===== src/rtl/ohs_boost_ctrl.sv =====
// Sequencer and switch controller for the level-1 boost converter model.
// Divides aclk down to the model integration strobe, runs the PWM carrier
// once per model step, ramps the applied duty on start-up and trips the
// switch open on inductor over-current.
module ohs_boost_ctrl #(
   parameter int unsigned MODEL_DATA_WIDTH = 32,
   parameter int unsigned CNT_WIDTH        = 16,
   parameter int unsigned CE_DIV_WIDTH     = 16
) (
   input  logic                        aclk,
   input  logic                        reset,
   input  logic                        enable,
   input  logic [CE_DIV_WIDTH-1:0]     ce_div,
   input  logic [CNT_WIDTH-1:0]        pwm_period,
   input  logic [CNT_WIDTH-1:0]        duty,
   input  logic                        duty_load,
   input  logic [CNT_WIDTH-1:0]        ramp_step,
   input  logic [MODEL_DATA_WIDTH-1:0] il_limit,
   input  logic [MODEL_DATA_WIDTH-1:0] iL,
   input  logic                        fault_clear,
   output logic                        ce,
   output logic                        S1_pwm,
   output logic                        period_start,
   output logic [CNT_WIDTH-1:0]        duty_active,
   output logic [1:0]                  state,
   output logic                        fault
);

   typedef enum logic [1:0] {
      StIdle  = 2'd0,
      StRamp  = 2'd1,
      StRun   = 2'd2,
      StFault = 2'd3
   } state_e;

   state_e                  state_q;
   logic [CE_DIV_WIDTH-1:0] ce_cnt_q;
   logic                    ce_q;
   logic [CNT_WIDTH-1:0]    carrier_q;
   logic [CNT_WIDTH-1:0]    duty_shadow_q;
   logic [CNT_WIDTH-1:0]    duty_active_q;
   logic                    s1_q;
   logic                    fault_q;

   logic [CNT_WIDTH-1:0]    period_eff;
   logic [CNT_WIDTH-1:0]    period_last;
   logic [CNT_WIDTH-1:0]    duty_clamped;
   logic [CNT_WIDTH:0]      ramp_sum;
   logic [CNT_WIDTH-1:0]    ramp_next;
   logic                    switching;
   logic                    over_current;
   logic                    ce_wrap;
   logic                    boundary;

   // Derived carrier/duty quantities shared by the shadow and FSM logic.
   always_comb begin
      period_eff   = (pwm_period == '0) ? CNT_WIDTH'(1) : pwm_period;
      period_last  = period_eff - CNT_WIDTH'(1);
      duty_clamped = (duty > period_eff) ? period_eff : duty;
      switching    = (state_q == StRamp) || (state_q == StRun);
      over_current = $signed(iL) > $signed(il_limit);
      // >= so a divider or period lowered below the running count wraps at once
      ce_wrap      = ce_cnt_q >= ce_div;
      boundary     = ce_q && switching && (carrier_q >= period_last);
      // One extra bit so the ramp saturates instead of wrapping
      ramp_sum     = {1'b0, duty_active_q} + {1'b0, ramp_step};
      if ((ramp_step == '0) || (ramp_sum >= {1'b0, duty_shadow_q})) begin
         ramp_next = duty_shadow_q;
      end else begin
         ramp_next = ramp_sum[CNT_WIDTH-1:0];
      end
   end

   // Duty shadow: captured on duty_load, consumed only at period boundaries.
   always_ff @(posedge aclk) begin
      if (reset) begin
         duty_shadow_q <= '0;
      end else if (duty_load) begin
         duty_shadow_q <= duty_clamped;
      end
   end

   // Main sequencer: ce divider, carrier, duty application and run/fault FSM.
   always_ff @(posedge aclk) begin
      if (reset) begin
         state_q       <= StIdle;
         ce_cnt_q      <= '0;
         ce_q          <= 1'b0;
         carrier_q     <= '0;
         duty_active_q <= '0;
         s1_q          <= 1'b0;
         fault_q       <= 1'b0;
      end else begin
         // The model is frozen in IDLE; elsewhere it integrates every ce_div+1 clocks
         if (state_q == StIdle) begin
            ce_cnt_q <= '0;
            ce_q     <= 1'b0;
         end else if (ce_wrap) begin
            ce_cnt_q <= '0;
            ce_q     <= 1'b1;
         end else begin
            ce_cnt_q <= ce_cnt_q + CE_DIV_WIDTH'(1);
            ce_q     <= 1'b0;
         end

         s1_q <= switching && (carrier_q < duty_active_q);

         if ((state_q != StFault) && over_current) begin
            state_q       <= StFault;
            fault_q       <= 1'b1;
            s1_q          <= 1'b0;
            carrier_q     <= '0;
            duty_active_q <= '0;
         end else begin
            unique case (state_q)
               StFault: begin
                  carrier_q <= '0;
                  // Clearing needs the run request dropped so we never restart blindly
                  if (fault_clear && !enable) begin
                     state_q  <= StIdle;
                     fault_q  <= 1'b0;
                     ce_cnt_q <= '0;
                     ce_q     <= 1'b0;
                  end
               end
               StIdle: begin
                  if (enable) begin
                     state_q       <= StRamp;
                     duty_active_q <= '0;
                     carrier_q     <= '0;
                  end
               end
               StRamp, StRun: begin
                  if (!enable) begin
                     state_q       <= StIdle;
                     duty_active_q <= '0;
                     carrier_q     <= '0;
                     s1_q          <= 1'b0;
                     ce_cnt_q      <= '0;
                     ce_q          <= 1'b0;
                  end else if (boundary) begin
                     carrier_q <= '0;
                     if (state_q == StRamp) begin
                        duty_active_q <= ramp_next;
                        if (ramp_next == duty_shadow_q) begin
                           state_q <= StRun;
                        end
                     end else begin
                        duty_active_q <= duty_shadow_q;
                     end
                  end else if (ce_q) begin
                     carrier_q <= carrier_q + CNT_WIDTH'(1);
                  end
               end
               default: state_q <= StIdle;
            endcase
         end
      end
   end

   assign ce           = ce_q;
   assign S1_pwm       = s1_q;
   assign period_start = boundary;
   assign duty_active  = duty_active_q;
   assign state        = state_q;
   assign fault        = fault_q;

endmodule


===== config.mk =====
export PLATFORM = asap7
export DESIGN_NAME = ohs_boost_ctrl
export DESIGN_NICKNAME = d
export VERILOG_FILES = /design/src/rtl/ohs_boost_ctrl.sv
export SDC_FILE = /design/constraint.sdc
export NUM_CORES = 1
export LEC_CHECK = 0
export BUFFER_PORTS_ARGS = -buffer_cell BUFx2_ASAP7_75t_R
export CAP_MARGIN = 0
export CORE_MARGIN = 1
export CORE_UTILIZATION = 55
export CORNER = WC
export DETAILED_ROUTE_END_ITERATION = 7
export MAX_ROUTING_LAYER = M5
export PLACE_DENSITY = 0.82
export REMOVE_ABC_BUFFERS = 1
export SLEW_MARGIN = 20
export SYNTH_ARGS = -nofsm -noshare
export SYNTH_HDL_FRONTEND = slang
export SYNTH_SLANG_ARGS = --single-unit

===== constraint.sdc =====
# times in ps, capacitances in fF
create_clock -name aclk -period 1355 [get_ports aclk]
set_clock_uncertainty 15 [all_clocks]
set_input_delay 67.75 -clock aclk [delete_from_list [all_inputs] [get_ports aclk]]
set_output_delay 67.75 -clock aclk [all_outputs]
set_load 2 [all_outputs]

**Yosys cells after proc, flatten, opt, wreduce, memory -nomap -nowiden**

Cells that the tools add are included.

- Flip-flop bits (word level): 69
- Input port bits: 133
- Output and inout port bits: 22

- Add/subtract/negate cells: 4
- $lt $le $gt $ge: 6
- Reduce and logical (&&, ||, !) cells: 20
- Multiplexer cells: 37
- Eq/ne operators: 13

Operators by type and width:

| operator | number |
|---|---|
| two-way mux 16 bit | 15 |
| one-hot mux 16 bit (2 select lines) | 2 |
| one-hot mux 16 bit (3 select lines) | 1 |
| adder 16 x 1 -> 16 bit (second input constant) | 2 |
| greater-or-equal comparator 16 bit | 2 |
| > comparator 32 bit | 1 |
| logical NOT 16 bit | 2 |
| adder 16 x 16 -> 17 bit | 1 |
| greater-or-equal comparator 17 x 16 -> 1 bit | 1 |
| equality test 16 bit | 1 |
| > comparator 16 bit | 1 |
| less-than comparator 16 bit | 1 |
| != test 4 bit (second input constant) | 4 |
| subtractor 16 x 1 -> 16 bit (second input constant) | 1 |
| two-way mux 2 bit | 7 |
| two-way mux 1 bit | 10 |
| != test 3 bit (second input constant) | 2 |
| one-hot mux 2 bit (3 select lines) | 1 |
| nonzero test 2 bit | 3 |
| logical AND 1 bit | 5 |
| AND reduction 5 bit | 1 |
| equality test 2 bit (second input constant) | 2 |
| != test 2 bit (second input constant) | 2 |
| AND reduction 2 bit | 2 |
| other kinds (8) | 10 |

**Depth between registers and ports, before layout**

Gate-level depths: netlist of run 1.

- Depth after elaboration: 11
- Mapped depth: 19
- Mapped depth without buffers: 17

**Worst setup path before layout of run 1**

Ideal clock, no wire load.

- Kind: register to register
- From: register duty_active_q[0] (netlist: duty_active[0])
- To: register duty_active_q[10] (netlist: duty_active[10])
- Data required time: 1311.1 ps
- Stages on the path, launching flop included: 20
- Arrival time: 844.8 ps
- Period minus slack after synthesis: 888.7 ps
- Slack: 466.3 ps
- Setup time: 28.9 ps
- Path through: DFFHQNx1 > INVx1 > AND2x2 > FAx1 > INVx1 > FAx1 > INVx1 > MAJx2 > AO221x1 > NAND2x1 > OA21x2 > OA21x2 > XNOR2x2 > XOR2x2 > AND4x1 > OAI21x1 > BUFx2 > BUFx4f > AOI211x1 > AO211x2

- Cells in the longest elaborated chain, start to end: 8

Ends and longest elaborated chain:

| what | line | text |
|---|---|---|
| from (decl) | 41 | `logic [CNT_WIDTH-1:0] duty_active_q;` |
| from (signal assigned) | 144 | `duty_active_q <= ramp_next;` |
| from (signal assigned) | 149 | `duty_active_q <= duty_shadow_q;` |
| adder 16 x 16 -> 17 bit * | 66 | `ramp_sum = {1'b0, duty_active_q} + {1'b0, ramp_step};` |
| greater-or-equal comparator 17 x 16 -> 1 bit | 67 | `if ((ramp_step == '0) \|\| (ramp_sum >= {1'b0, duty_shadow_q})) begin` |
| logical OR 1 bit | 67 |  |
| two-way mux 16 bit * | 67 |  |
| two-way mux 16 bit * | 143 | `if (state_q == StRamp) begin` |
| two-way mux 16 bit * | 141 | `end else if (boundary) begin` |
| two-way mux 16 bit * | 134 | `if (!enable) begin` |
| one-hot mux 16 bit (2 select lines) * | 115 | `unique case (state_q)` |

Mark *: on every way between the ends. The rest lies on a longest branch, timed or not. The select of a mux whose other input is x is not followed.
A chain may end at the register's enable or synchronous reset.

**Worst setup path in the final report of run 1**

- From: register duty_active_q[0] (netlist: duty_active[0])
- To: register duty_active_q[3] (netlist: duty_active[3])

Same word-level chain as after synthesis.

==> insert_results.sql, run 1 <==
INSERT INTO impl_metrics (metric_group, metric, value, unit) VALUES
('critical_path', 'crit_required', '1433', 'ps'),
('critical_path', 'timing_worst_setup_path_type', 'register to register', ''),
('critical_path', 'worstPathMaxFanout', '29', ''),
('layout', 'nNetsFinal', '1166', ''),
('sta', 'post-route-min-period', '958', 'ps'),
('sta', 'fmax', '1.04', 'GHz'),
('yosys', 'number_of_flip_flops_and_latches_in_the_synthesized_netlist', '69', ''),
('die', 'die_h', '16.0', 'um'),
('die', 'floorplan.core_area', '192', 'um^2'),
('critical_path', 'worst-r2r-cell-count', '18', ''),
('critical_path', 'timing.rr.end', 'duty_active[3]', ''),
('hold_path', 'worst_hold_path.num_cells', '4', ''),
('route', 'detail_route.drc_violations', '0', ''),
('global_routing', 'grt_first_pass_wirelength', '3660', 'um'),
('critical_path', 'worstReg2RegStart', 'duty_active[0]', ''),
('die', 'floorplan.initialDensity', '56.2', '%'),
('yosys', 'synth_flop_cell', 'DFFHQNx1_ASAP7_75t_R', ''),
('placement', 'finalWeightedCongestion', '0.635', ''),
('route', 'vias_per_cell', '7.47', ''),
('clock_network', 'cts_max_level', '3', ''),
('clock_network', 'clock_tree.buffer_depth', '2', ''),
('yosys', 'synth_area', '108', 'um^2'),
('clock_network', 'cts_setup_buffers', '0', ''),
('clock_network', 'cts-buffers-inserted', '9', ''),
('yosys', 'synth_async_sr_flop_share', '0', '%'),
('critical_path', 'start_kind', 'register', ''),
('route', 'detail_route.first_pass.iterations', '4', ''),
('layout', 'finalNonFillerCells', '1137', ''),
('sta', 'timing.max_slew.rel_slack', '37.3', '%'),
('power', 'ir_drop', '0.000606', 'V'),
('placement', 'detailedPlacementHpwl', '1910', 'um'),
('clock_network', 'clkSlewWorstSetupHoldPaths', '36', 'ps'),
('sta', 'timing_max_transition_violations_final', '0', ''),
('clock_network', 'ctsHoldBuffers', '0', ''),
('die', 'chipWidth', '16.0', 'um'),
('sta', 'setup-tns-final', '0', 'ps'),
('layout', 'leading_cell_type_in_the_layout_fill_and_taps_excluded', 'BUFx2_ASAP7_75t_R', ''),
('hold_path', 'destination_of_the_worst_hold_path', 'duty_shadow_q[9]', ''),
('die', 'die_area', '256', 'um^2'),
('route', 'route.antenna.remaining_nets', '0', ''),
('yosys', 'synth.avg_cell_area', '0.119', 'um^2'),
('global_routing', 'grt_max_degree', '30', ''),
('critical_path', 'reg2reg_slack', '397', 'ps'),
('critical_path', 'setup.worst_path.end_class', 'register', ''),
('power', 'power_density', '1130', 'nW/um^2'),
('run_status', 'outcome', 'finished, final reports clean', ''),
('yosys', 'synth_warnings', '1', ''),
('sta', 'grt_setup_unrepaired', 'no', ''),
('yosys', 'netlist-cell-type-count', '49', ''),
('sta', 'final_setup_viols', '0', ''),
('die', 'fp-row-count', '51', ''),
('route', 'detail_route.iter0.violations', '221', ''),
('clock_network', 'cts_tree', 'built', ''),
('placement', 'dp_cells', '1120', ''),
('hold_path', 'timing.hold.worst.start', 'duty[9]', ''),
('critical_path', 'cp.arrival', '1036', 'ps'),
('layout', 'fillers', '1081', ''),
('route', 'wl_per_cell', '2.00', 'um'),
('yosys', 'syn_inst', '906', ''),
('yosys', 'synth_sequential_area_ratio', '18.7', '%'),
('clock_network', 'clock-root-buffer', 'BUFx4_ASAP7_75t_R', ''),
('hold_path', 'timing.hold.worst.class', 'input port to register', ''),
('clock_network', 'clock_latency', '92', 'ps'),
('layout', 'final_cell_mix', '156 x BUFx2_ASAP7_75t_R, 125 x INVx1_ASAP7_75t_R, 69 x DFFHQNx1_ASAP7_75t_R', ''),
('sta', 'timing_hold_violations_final', '0', ''),
('run', 'drv_cap', '0', ''),
('global_routing', 'gr-total-overflow', '0', ''),
('placement', 'count_of_input_and_output_buffers', '154', ''),
('route', 'totalWireLength', '2280', 'um'),
('clock_network', 'post_cts_resized', '0', ''),
('layout', 'drive_gt1_share', '46.2', '%'),
('layout', 'area_growth_syn_to_layout', '11.8', '%'),
('clock_network', 'cts.sinks', '69', ''),
('die', 'floorplan.io_pins', '155', ''),
('global_routing', 'number_of_global_route_vias_before_repair', '7773', ''),
('sta', 'worst-slew-pin-transition', '200', 'ps'),
('layout', 'num_antenna_cells', '0', ''),
('power', 'total_leakage_power', '1450', 'nW'),
('sta', 'share_of_the_clock_period_used_by_the_worst_path_after_layout', '70.7', '%'),
('route', 'routed-via-count', '8499', ''),
('global_routing', 'grt_util_all_layers', '13.7', '%');
[through the flow]
stage          power (W)  util [%]  hold slack [ps]  instance area [um^2]  setup slack, ps
2_1_floorplan  0.0000852         -             46.5                   104              423
3_3_place_gp   0.0000976      61.6             73.2                   118              382
3_5_place_dp   0.0000979      61.6             76.1                   118              363
4_1_cts         0.000137      62.7             26.2                   120              353
5_1_grt         0.000141      62.8             24.8                   121              364
6_report        0.000137      62.8             28.8                   121              397
[cell families (layout without fill, tap and decap cells)]
logic type | after synthesis | in the layout | synth area share, %
AOI/OAI and AO/OA | 241 | 241 | 28.8
DFF | 69 | 69 | 18.7
and+or+nand+nor | 307 | 307 | 27.0
xor gates and xnor gates | 75 | 75 | 11.2
buffers and inverters | 168 | 297 | 8.64
adders and majority gates | 46 | 46 | 5.74
[per-layer routing]
metal | track usage, % | routed length [um] | up-vias | share of wire (%)
M7 | - | 0 | - | 0
M3 | 19.8 | 1040 | 459 | 45
M6 | - | 0 | 0 | 0
M4 | 1.98 | 203 | 77 | 8.9
M1 | - | - | 3470 | -
M5 | 2.90 | 79 | 0 | 3.5
M2 | 26.8 | 958 | 4493 | 42
[state kept, by name, summed over array words and instances, names as in the netlist]
name,cells
ce_cnt_q,16
duty_active,16
carrier_q,16
state,2
duty_shadow_q,16
ce,1
S1_pwm,1
fault,1
[worst max path at each step]
| stage | from | end |
|---|---|---|
| finish | duty_active[0] | duty_active[3] |
| global route | duty_active[0] | duty_active[3] |
| CTS | duty_active[0] | duty_active[12] |
| detailed placement | duty_active[0] | duty_active[12] |
| global placement | duty_active[0] | duty_active[13] |
| floorplan | duty_active[0] | duty_active[0] |
[cell usage after synthesis, types with 4 or more instances]
cell type | n | area [um^2]
OA21x2_ASAP7_75t_R | 27 | 2.76
BUFx5_ASAP7_75t_R | 4 | 0.467
INVx1_ASAP7_75t_R | 125 | 5.47
AO22x1_ASAP7_75t_R | 20 | 2.62
AO221x1_ASAP7_75t_R | 10 | 1.46
OR2x2_ASAP7_75t_R | 24 | 2.10
OR5x1_ASAP7_75t_R | 9 | 1.05
XOR2x2_ASAP7_75t_R | 29 | 4.65
AND3x2_ASAP7_75t_R | 6 | 0.612
AOI211x1_ASAP7_75t_R | 29 | 5.07
OAI22x1_ASAP7_75t_R | 8 | 1.17
AO21x1_ASAP7_75t_R | 36 | 3.15
NOR2x1_ASAP7_75t_R | 33 | 2.89
NAND2x1_ASAP7_75t_R | 59 | 5.16
OR3x1_ASAP7_75t_R | 26 | 2.27
AND2x4_ASAP7_75t_R | 5 | 0.729
AND3x1_ASAP7_75t_R | 42 | 3.67
OR4x1_ASAP7_75t_R | 16 | 1.63
MAJx2_ASAP7_75t_R | 44 | 5.77
OAI21x1_ASAP7_75t_R | 14 | 1.63
NOR3x1_ASAP7_75t_R | 8 | 1.28
AND4x1_ASAP7_75t_R | 23 | 2.35
AO32x1_ASAP7_75t_R | 5 | 0.583
OR3x2_ASAP7_75t_R | 8 | 0.816
AOI21x1_ASAP7_75t_R | 12 | 1.40
AOI22x1_ASAP7_75t_R | 9 | 1.31
BUFx6f_ASAP7_75t_R | 5 | 0.729
AND2x2_ASAP7_75t_R | 40 | 3.50
OA22x2_ASAP7_75t_R | 7 | 1.02
DFFHQNx1_ASAP7_75t_R | 69 | 20.1
BUFx2_ASAP7_75t_R | 28 | 2.04
OA211x2_ASAP7_75t_R | 46 | 5.37
XNOR2x2_ASAP7_75t_R | 46 | 7.38
[final cells by class]
| class | instances | area (um^2) | area share (%) |
|---|---|---|---|
| Sequential cell | 69 | 20.1 | 16.7 |
| Tap cell | 102 | 2.97 | 2.47 |
| Multi-Input combinational cell | 669 | 78.4 | 65.0 |
| Clock buffer | 12 | 1.87 | 1.55 |
| Clock inverter | 3 | 0.277 | 0.230 |
| Timing Repair Buffer | 157 | 11.5 | 9.54 |
| Inverter | 125 | 5.47 | 4.54 |
[critical path, cell delays in order, from the launching register on]
cell,delay [ps]
DFFHQNx1_ASAP7_75t_R,88
INVx1_ASAP7_75t_R,29
AND2x2_ASAP7_75t_R,40
FAx1_ASAP7_75t_R,32
INVx1_ASAP7_75t_R,35
FAx1_ASAP7_75t_R,50
INVx1_ASAP7_75t_R,40
MAJx2_ASAP7_75t_R,57
AO221x1_ASAP7_75t_R,48
NAND2x1_ASAP7_75t_R,29
OA21x2_ASAP7_75t_R,46
OA21x2_ASAP7_75t_R,36
XNOR2x2_ASAP7_75t_R,60
XOR2x2_ASAP7_75t_R,57
AND4x1_ASAP7_75t_R,56
OAI21x1_ASAP7_75t_R,21
BUFx2_ASAP7_75t_R,84
AO33x2_ASAP7_75t_R,97
AO31x2_ASAP7_75t_R,33
[report_power, final]
part | internal (W) | switching (W) | leakage (nW)
clock | 0.0000225 | 0.0000177 | 40.2
sequential | 0.0000492 | 0.00000239 | 180
combinational | 0.0000219 | 0.0000217 | 1230
total | 0.0000935 | 0.0000417 | 1450
(Power assumes the default switching activity.)
==> run 2, diff against run 1 <==
Settings changed: ABC_AREA set to 1, CORE_UTILIZATION 55 to 54.
Clock period 1355 ps to 790 ps, I/O delays scaled along.
==> insert_results.sql, run 2 <==
INSERT INTO impl_metrics (metric_group, metric, value, unit) VALUES
('sta', 'final_setup_viols', '2', ''),
('run_status', 'outcome', 'finished, violations left', ''),
('clock_network', 'cts.sinks', '69', ''),
('route', 'wl_m3', '1680', 'um'),
('global_routing', 'grt_first_pass_wirelength', '5050', 'um'),
('route', 'detail_route.first_pass.iterations', '4', ''),
('yosys', 'synth_warnings', '1', ''),
('clock_network', 'clock_latency', '96', 'ps'),
('route', 'routed-via-count', '11418', ''),
('critical_path', 'crit_required', '866', 'ps'),
('layout', 'final_cell_mix', '252 x INVx1_ASAP7_75t_R, 206 x BUFx2_ASAP7_75t_R, 197 x NAND2x1_ASAP7_75t_R', ''),
('yosys', 'synth.avg_cell_area', '0.105', 'um^2'),
('yosys', 'synth_sequential_area_ratio', '14.0', '%'),
('route', 'routedLengthm2', '1090', 'um'),
('critical_path', 'worstPathMaxFanout', '8', ''),
('placement', 'count_of_input_and_output_buffers', '154', ''),
('layout', 'leading_cell_type_in_the_layout_fill_and_taps_excluded', 'INVx1_ASAP7_75t_R', ''),
('die', 'die_area', '336', 'um^2'),
('route', 'vias_per_cell', '6.76', ''),
('yosys', 'synth.top_cell.area_share', '14.0', '%'),
('route', 'detail_route.iter0.violations', '111', ''),
('die', 'floorplan.core_area', '264', 'um^2'),
('sta', 'setup_ws', '-1.33', 'ps'),
('power', 'power_density', '1940', 'nW/um^2'),
('route', 'totalWireLength', '3160', 'um'),
('route', 'route.antenna.remaining_nets', '0', ''),
('clock_network', 'cts_max_level', '3', ''),
('sta', 'share_of_the_clock_period_used_by_the_worst_path_after_layout', '100', '%'),
('critical_path', 'timing_worst_setup_path_type', 'register to register', ''),
('critical_path', 'start_kind', 'register', ''),
('placement', 'finalWeightedCongestion', '0.627', ''),
('yosys', 'synth_flop_cell', 'DFFHQNx1_ASAP7_75t_R', ''),
('clock_network', 'cts-buffers-inserted', '9', ''),
('layout', 'drive_gt1_share', '28.3', '%'),
('sta', 'post-route-min-period', '791', 'ps'),
('yosys', 'netlist-cell-type-count', '44', ''),
('power', 'ir_drop', '0.000941', 'V'),
('die', 'chipWidth', '18.3', 'um'),
('sta', 'timing_max_transition_violations_final', '0', ''),
('global_routing', 'number_of_global_route_vias_before_repair', '11105', ''),
('die', 'die_h', '18.3', 'um'),
('critical_path', 'setup.worst_path.end_class', 'register', ''),
('power', 'total_leakage_power', '1890', 'nW'),
('yosys', 'top_count_cell_post_synth', 'INVx1_ASAP7_75t_R', ''),
('layout', 'num_antenna_cells', '0', ''),
('global_routing', 'grt_util_all_layers', '14.7', '%'),
('hold_path', 'timing.hold.worst.class', 'input port to register', ''),
('route', 'detail_route.drc_violations', '0', ''),
('route', 'm4_routed_length', '304', 'um'),
('sta', 'timing_hold_violations_final', '0', ''),
('run', 'drv_cap', '0', ''),
('global_routing', 'grt_max_degree', '28', ''),
('sta', 'grt_setup_unrepaired', 'yes', ''),
('yosys', 'synth_async_sr_flop_share', '0', '%'),
('sta', 'timing.max_slew.rel_slack', '26.2', '%'),
('run_status', 'violations_in_the_final_reports', 'negative setup slack', ''),
('die', 'floorplan.io_pins', '155', ''),
('yosys', 'syn_inst', '1378', ''),
('sta', 'worst-slew-pin-transition', '236', 'ps'),
('clock_network', 'clock_tree.buffer_depth', '2', ''),
('power', 'finalPower', '0.000316', 'W'),
('yosys', 'synth_area_leader_cell', 'DFFHQNx1_ASAP7_75t_R', ''),
('sta', 'fmax', '1.26', 'GHz'),
('placement', 'pre_cts_slack', '4.68', 'ps'),
('clock_network', 'cts_tree', 'built', ''),
('layout', 'nNetsFinal', '1698', ''),
('die', 'floorplan.initialDensity', '54.6', '%'),
('clock_network', 'clkSlewWorstSetupHoldPaths', '37', 'ps'),
('yosys', 'number_of_flip_flops_and_latches_in_the_synthesized_netlist', '69', ''),
('clock_network', 'clock-root-buffer', 'BUFx4_ASAP7_75t_R', ''),
('die', 'fp-row-count', '60', ''),
('critical_path', 'cp.arrival', '867', 'ps'),
('layout', 'area_growth_syn_to_layout', '13.1', '%'),
('global_routing', 'gr-total-overflow', '0', ''),
('route', 'wl_per_cell', '1.87', 'um'),
('yosys', 'ys_top_cells_by_area', 'DFFHQNx1_ASAP7_75t_R 14%, NAND2x1_ASAP7_75t_R 12%, AOI21x1_ASAP7_75t_R 12%', ''),
('yosys', 'post_synth_most_frequent_cells', '255 x INVx1_ASAP7_75t_R, 197 x NAND2x1_ASAP7_75t_R, 175 x NOR2x1_ASAP7_75t_R', ''),
('placement', 'detailedPlacementHpwl', '2730', 'um'),
('yosys', 'synth_area', '144', 'um^2');
## run 2: changes by cell type after synthesis, moves of 28 or more
cell,change
MAJx2_ASAP7_75t_R,-33
OAI21x1_ASAP7_75t_R,+103
OA211x2_ASAP7_75t_R,-34
NAND2x1_ASAP7_75t_R,+138
INVx1_ASAP7_75t_R,+130
NOR2x1_ASAP7_75t_R,+142
NAND3x1_ASAP7_75t_R,+28
AOI21x1_ASAP7_75t_R,+135
## run 2: where the power goes
| group | total (W) | switching, W | internal, W |
|---|---|---|---|
| Clock | 0.0000833 | 0.0000326 | 0.0000507 |
| Sequential | 0.0000911 | 0.00000468 | 0.0000863 |
| Combinational | 0.000142 | 0.0000872 | 0.0000529 |
## run 2: through the flow
stage / instances / setup TNS [ps] / hold slack [ps] / util (%) / instance area, um^2
after CTS: 1671 / 0 / 2.09 / 61.0 / 161
final: 1688 / -1.88 / 1.53 / 61.7 / 163
after floorplan: 1333 / -1231 / 15.8 / - / 140
after detailed placement: 1631 / 0 / 73.3 / 59.4 / 157
after global routing: 1688 / -407 / 0.368 / 61.7 / 163
after global placement: 1631 / 0 / 72.7 / 59.4 / 157
## run 2: logic make-up after synthesis
| logic type | synth area share (%) |
|---|---|
| buffers and inverters | 11.3 |
| XOR/XNOR | 7.45 |
| AND/OR/NAND/NOR | 38.0 |
| AO/OA/AOI/OAI | 28.0 |
| flip-flops | 14.0 |
| adder cells (fa/ha/maj) | 1.28 |
## run 2: metal layers
layer | share of wire, % | global-route usage [%] | up-vias
M7 | 0 | - | -
M6 | 0 | - | 0
M5 | 2.7 | 2.48 | 0
M4 | 9.6 | 2.83 | 85
M3 | 53 | 25.1 | 587
M2 | 35 | 23.8 | 6005
M1 | - | - | 4741
## run 2: final timing paths
| check | from | end | slack (ps) | depth (start not counted) |
|---|---|---|---|---|
| setup / recovery | duty_active[0] | duty_active[14] | -1 | 22 |
| hold / removal | pwm_period[9] | duty_shadow_q[9] | 2 | 4 |
| setup reg to reg | duty_active[0] | duty_active[14] | -1 | 22 |
| hold reg to reg | fault | fault | 86 | 2 |
## run 2: area by class of cell
type                    count  area (um^2)
repair buffers            219         16.5
clock buffers              15         2.52
clock inverters             1        0.102
inverters                 269         12.0
flip-flops and latches     69         20.1
multi-input cells         995          108
well taps                 120         3.50
fillers                  1406          101
## run 2: repair_timing
action | CTS | global route
resized for setup | 0 | 17
pin swaps | 0 | 26
hold buffers | 23 | 0
hold endpoints to repair | 15 | 0
setup buffers | 1 | 14
setup endpoints to repair | 1 | 18
cloned | 0 | 3
## run 2: worst max-delay path, cell delays in order (launching register included)
cell,delay (ps)
DFFHQNx1_ASAP7_75t_R,89
NOR2x1_ASAP7_75t_R,28
FAx1_ASAP7_75t_R,43
INVx1_ASAP7_75t_R,38
FAx1_ASAP7_75t_R,50
BUFx3_ASAP7_75t_R,47
NOR2x2_ASAP7_75t_R,18
OAI21x1_ASAP7_75t_R,32
OAI21x1_ASAP7_75t_R,25
BUFx3_ASAP7_75t_R,35
AOI21x1_ASAP7_75t_R,27
NAND2x1_ASAP7_75t_R,22
AOI21x1_ASAP7_75t_R,28
NOR2x1_ASAP7_75t_R,29
NOR2x1_ASAP7_75t_R,29
AOI21x1_ASAP7_75t_R,24
NOR2x1_ASAP7_75t_R,26
AOI21x1_ASAP7_75t_R,24
NAND3x1_ASAP7_75t_R,38
BUFx6f_ASAP7_75t_R,54
NOR2x1_ASAP7_75t_R,23
OAI21x1_ASAP7_75t_R,21
AOI21x1_ASAP7_75t_R,17
==> run 3, diff against run 2 <==
--- a/config.mk
+++ b/config.mk
@@ -8,10 +8,10 @@
 export ABC_AREA = 1
-export BUFFER_PORTS_ARGS = -buffer_cell BUFx2_ASAP7_75t_R
 export CAP_MARGIN = 0
 export CORE_MARGIN = 1
-export CORE_UTILIZATION = 54
+export CORE_UTILIZATION = 55
 export CORNER = WC
 export DETAILED_ROUTE_END_ITERATION = 7
+export DONT_BUFFER_PORTS = 1
 export MAX_ROUTING_LAYER = M5
-export PLACE_DENSITY = 0.82
+export PLACE_DENSITY = 0.78
 export REMOVE_ABC_BUFFERS = 1
--- a/constraint.sdc
+++ b/constraint.sdc
@@ -5,2 +5,2 @@
 set_output_delay 39.5 -clock aclk [all_outputs]
-set_load 2 [all_outputs]
+set_load 10 [all_outputs]
==> insert_results.sql, run 3 (synthesis gave the netlist of run 2 again) <==
INSERT INTO impl_metrics (metric_group, metric, value, unit) VALUES
('run_status', 'outcome', 'finished, final reports clean', ''),
('critical_path', 'worst-r2r-cell-count', '20', ''),
('critical_path', 'worst_path_buffer_plus_inverter_count', '3', ''),
('sta', 'fmax', '1.27', 'GHz'),
('die', 'chipWidth', '18.2', 'um'),
('clock_network', 'clock_latency', '98', 'ps'),
('global_routing', 'number_of_global_route_vias_before_repair', '10498', ''),
('clock_network', 'cts-buffers-inserted', '9', ''),
('critical_path', 'crit_required', '848', 'ps'),
('clock_network', 'cts_max_level', '3', ''),
('placement', 'finalWeightedCongestion', '0.630', ''),
('route', 'detail_route.first_pass.iterations', '4', ''),
('critical_path', 'start_kind', 'register', ''),
('route', 'route.antenna.remaining_nets', '0', ''),
('route', 'routedLengthm2', '1020', 'um'),
('critical_path', 'worstReg2RegStart', 'duty_active[0]', ''),
('global_routing', 'gr-total-overflow', '0', ''),
('critical_path', 'worst_path_most_repeated_cell', 'NAND2x1_ASAP7_75t_R', ''),
('die', 'floorplan.core_area', '257', 'um^2'),
('layout', 'drive_gt1_share', '21.9', '%'),
('global_routing', 'grt_max_degree', '28', ''),
('route', 'detail_route.drc_violations', '0', ''),
('die', 'die_h', '18.2', 'um'),
('clock_network', 'clock-root-buffer', 'BUFx4_ASAP7_75t_R', ''),
('critical_path', 'worstPathMaxFanout', '8', ''),
('global_routing', 'grt_first_pass_wirelength', '4820', 'um'),
('placement', 'detailedPlacementHpwl', '2640', 'um'),
('power', 'finalPower', '0.000290', 'W'),
('placement', 'count_of_input_and_output_buffers', '0', ''),
('critical_path', 'setup.worst_path.end', 'duty_active[7]', ''),
('layout', 'area_growth_syn_to_layout', '6.82', '%'),
('clock_network', 'cts_tree', 'built', ''),
('die', 'die_area', '331', 'um^2'),
('clock_network', 'clock_tree.buffer_depth', '2', ''),
('hold_path', 'timing.hold.worst.class', 'input port to register', ''),
('route', 'detail_route.iter0.violations', '127', ''),
('sta', 'grt_setup_unrepaired', 'yes', ''),
('critical_path', 'master_of_the_slowest_instance_on_the_critical_path', 'DFFHQNx1_ASAP7_75t_R', ''),
('power', 'ir_drop', '0.000940', 'V'),
('layout', 'final_cell_mix', '254 x INVx1_ASAP7_75t_R, 197 x NAND2x1_ASAP7_75t_R, 173 x NOR2x1_ASAP7_75t_R', ''),
('layout', 'num_antenna_cells', '0', ''),
('sta', 'post-route-min-period', '786', 'ps'),
('critical_path', 'worst_path_largest_cell_delay', '91', 'ps'),
('sta', 'timing_max_transition_violations_final', '0', ''),
('critical_path', 'timing.rr.end', 'duty_active[7]', ''),
('critical_path', 'timing_worst_setup_path_type', 'register to register', ''),
('critical_path', 'reg2reg_slack', '4', 'ps'),
('critical_path', 'worst_path_top_cell_family_by_delay', 'simple AND/OR/NAND/NOR gates', ''),
('critical_path', 'setup.worst_path.end_class', 'register', ''),
('layout', 'leading_cell_type_in_the_layout_fill_and_taps_excluded', 'INVx1_ASAP7_75t_R', ''),
('route', 'vias_per_cell', '7.01', ''),
('route', 'wl_per_cell', '1.97', 'um'),
('route', 'wl_m3', '1590', 'um'),
('die', 'floorplan.initialDensity', '56.1', '%'),
('sta', 'timing_hold_violations_final', '0', ''),
('critical_path', 'crit_path_cell_trace', 'NOR2x1 > FAx1 > INVx1 > FAx1 > INVx1 > NAND2x1 > OAI21x1 > NAND2x1 > NAND2x1 > XOR2x2 > XOR2x2 > NOR3x1 > NAND2x1 > NOR2x1 > AOI21x1 > NAND3x1 > BUFx6f > NOR2x1 > OAI21x1 > AOI21x1', ''),
('layout', 'fillers', '1355', ''),
('route', 'm4_routed_length', '366', 'um'),
('clock_network', 'clkSlewWorstSetupHoldPaths', '42', 'ps'),
('layout', 'nNetsFinal', '1580', ''),
('sta', 'timing.max_slew.rel_slack', '26.9', '%'),
('die', 'floorplan.io_pins', '155', ''),
('route', 'totalWireLength', '3090', 'um'),
('global_routing', 'grt_util_all_layers', '14.7', '%'),
('route', 'routed-via-count', '10994', ''),
('sta', 'share_of_the_clock_period_used_by_the_worst_path_after_layout', '99.5', '%'),
('run', 'drv_cap', '0', ''),
('critical_path', 'cp_num_cells', '20', ''),
('sta', 'setup-tns-final', '0', 'ps'),
('power', 'total_leakage_power', '1750', 'nW'),
('critical_path', 'worst_setup_path_startpoint', 'duty_active[0]', ''),
('sta', 'worst-slew-pin-transition', '234', 'ps'),
('critical_path', 'cp.arrival', '844', 'ps'),
('sta', 'final_setup_viols', '0', ''),
('power', 'power_density', '1880', 'nW/um^2'),
('clock_network', 'cts.sinks', '69', ''),
('die', 'fp-row-count', '59', '');
run 3: cell count changes in the layout (fill, tap and decap cells not counted), moves of 2 or more:
| cell | change |
|---|---|
| INVx2_ASAP7_75t_R | -2 |
| BUFx2_ASAP7_75t_R | -112 |
| NOR2x2_ASAP7_75t_R | -4 |
| INVx1_ASAP7_75t_R | +2 |
| BUFx6f_ASAP7_75t_R | -3 |
| NOR2x1_ASAP7_75t_R | +4 |
| BUFx10_ASAP7_75t_R | -3 |
| CKINVDCx5p33_ASAP7_75t_R | +3 |
| BUFx3_ASAP7_75t_R | -3 |
run 3: how the worst min path moves through the flow:
stage | from | end | slack (ps) | cells after the start
detailed placement | reset | duty_shadow_q[4] | 19 | 1
global route | duty_load | duty_shadow_q[15] | 0.4 | 3
finish | duty[2] | duty_shadow_q[2] | 4 | 6
CTS | duty[2] | duty_shadow_q[2] | 0.5 | 6
floorplan | reset | duty_shadow_q[10] | 16 | 1
global placement | reset | duty_shadow_q[4] | 19 | 1
run 3: final cells by class:
cell class / count / area [um^2] / area share (%)
repair buffers: 101 / 7.67 / 4.98
multi-input cells: 995 / 108 / 70.1
inverters: 269 / 12.0 / 7.79
flip-flops and latches: 69 / 20.1 / 13.1
clock buffers: 10 / 1.36 / 0.880
clock inverters: 6 / 1.49 / 0.965
well taps: 118 / 3.44 / 2.23
run 3: tightest hold or removal path, delay by kind of cell:
kind,cells,cell delay [ps]
compound gates,3,40
buf+inv,3,62
run 3: timing repair:
action	CTS	global route
hold endpoints to repair	37	0
pin swaps	0	23
hold buffers	56	0
endpoints found under the setup margin	4	18
gates resized for setup	2	9
setup buffers	0	8
run 3: stage by stage:
stage	cell area, um^2	utilization [%]	hold slack [ps]	cells	setup slack (ps)
after floorplan	140	-	15.8	1333	-145
after global placement	146	56.8	18.6	1488	24.7
after detailed placement	146	56.8	19.1	1488	4.96
after CTS	153	59.5	0.478	1560	5.53
after global routing	154	59.9	0.383	1568	-27.5
final	154	59.9	4.47	1568	4.02
run 3: where the power goes:
group          internal [W]  switching [W]  leakage, nW
combinational     0.0000467      0.0000824         1530
sequential        0.0000861     0.00000475          179
clock             0.0000307      0.0000372         36.8
run 3: metal layers:
| metal | vias to the layer above | GRT usage (%) | share of wire (%) |
|---|---|---|---|
| M7 | - | - | 0 |
| M4 | 81 | 3.34 | 12 |
| M3 | 637 | 24.9 | 51 |
| M2 | 5772 | 23.6 | 33 |
| M1 | 4504 | - | - |
| M6 | 0 | - | 0 |
| M5 | 0 | 2.62 | 3.5 |
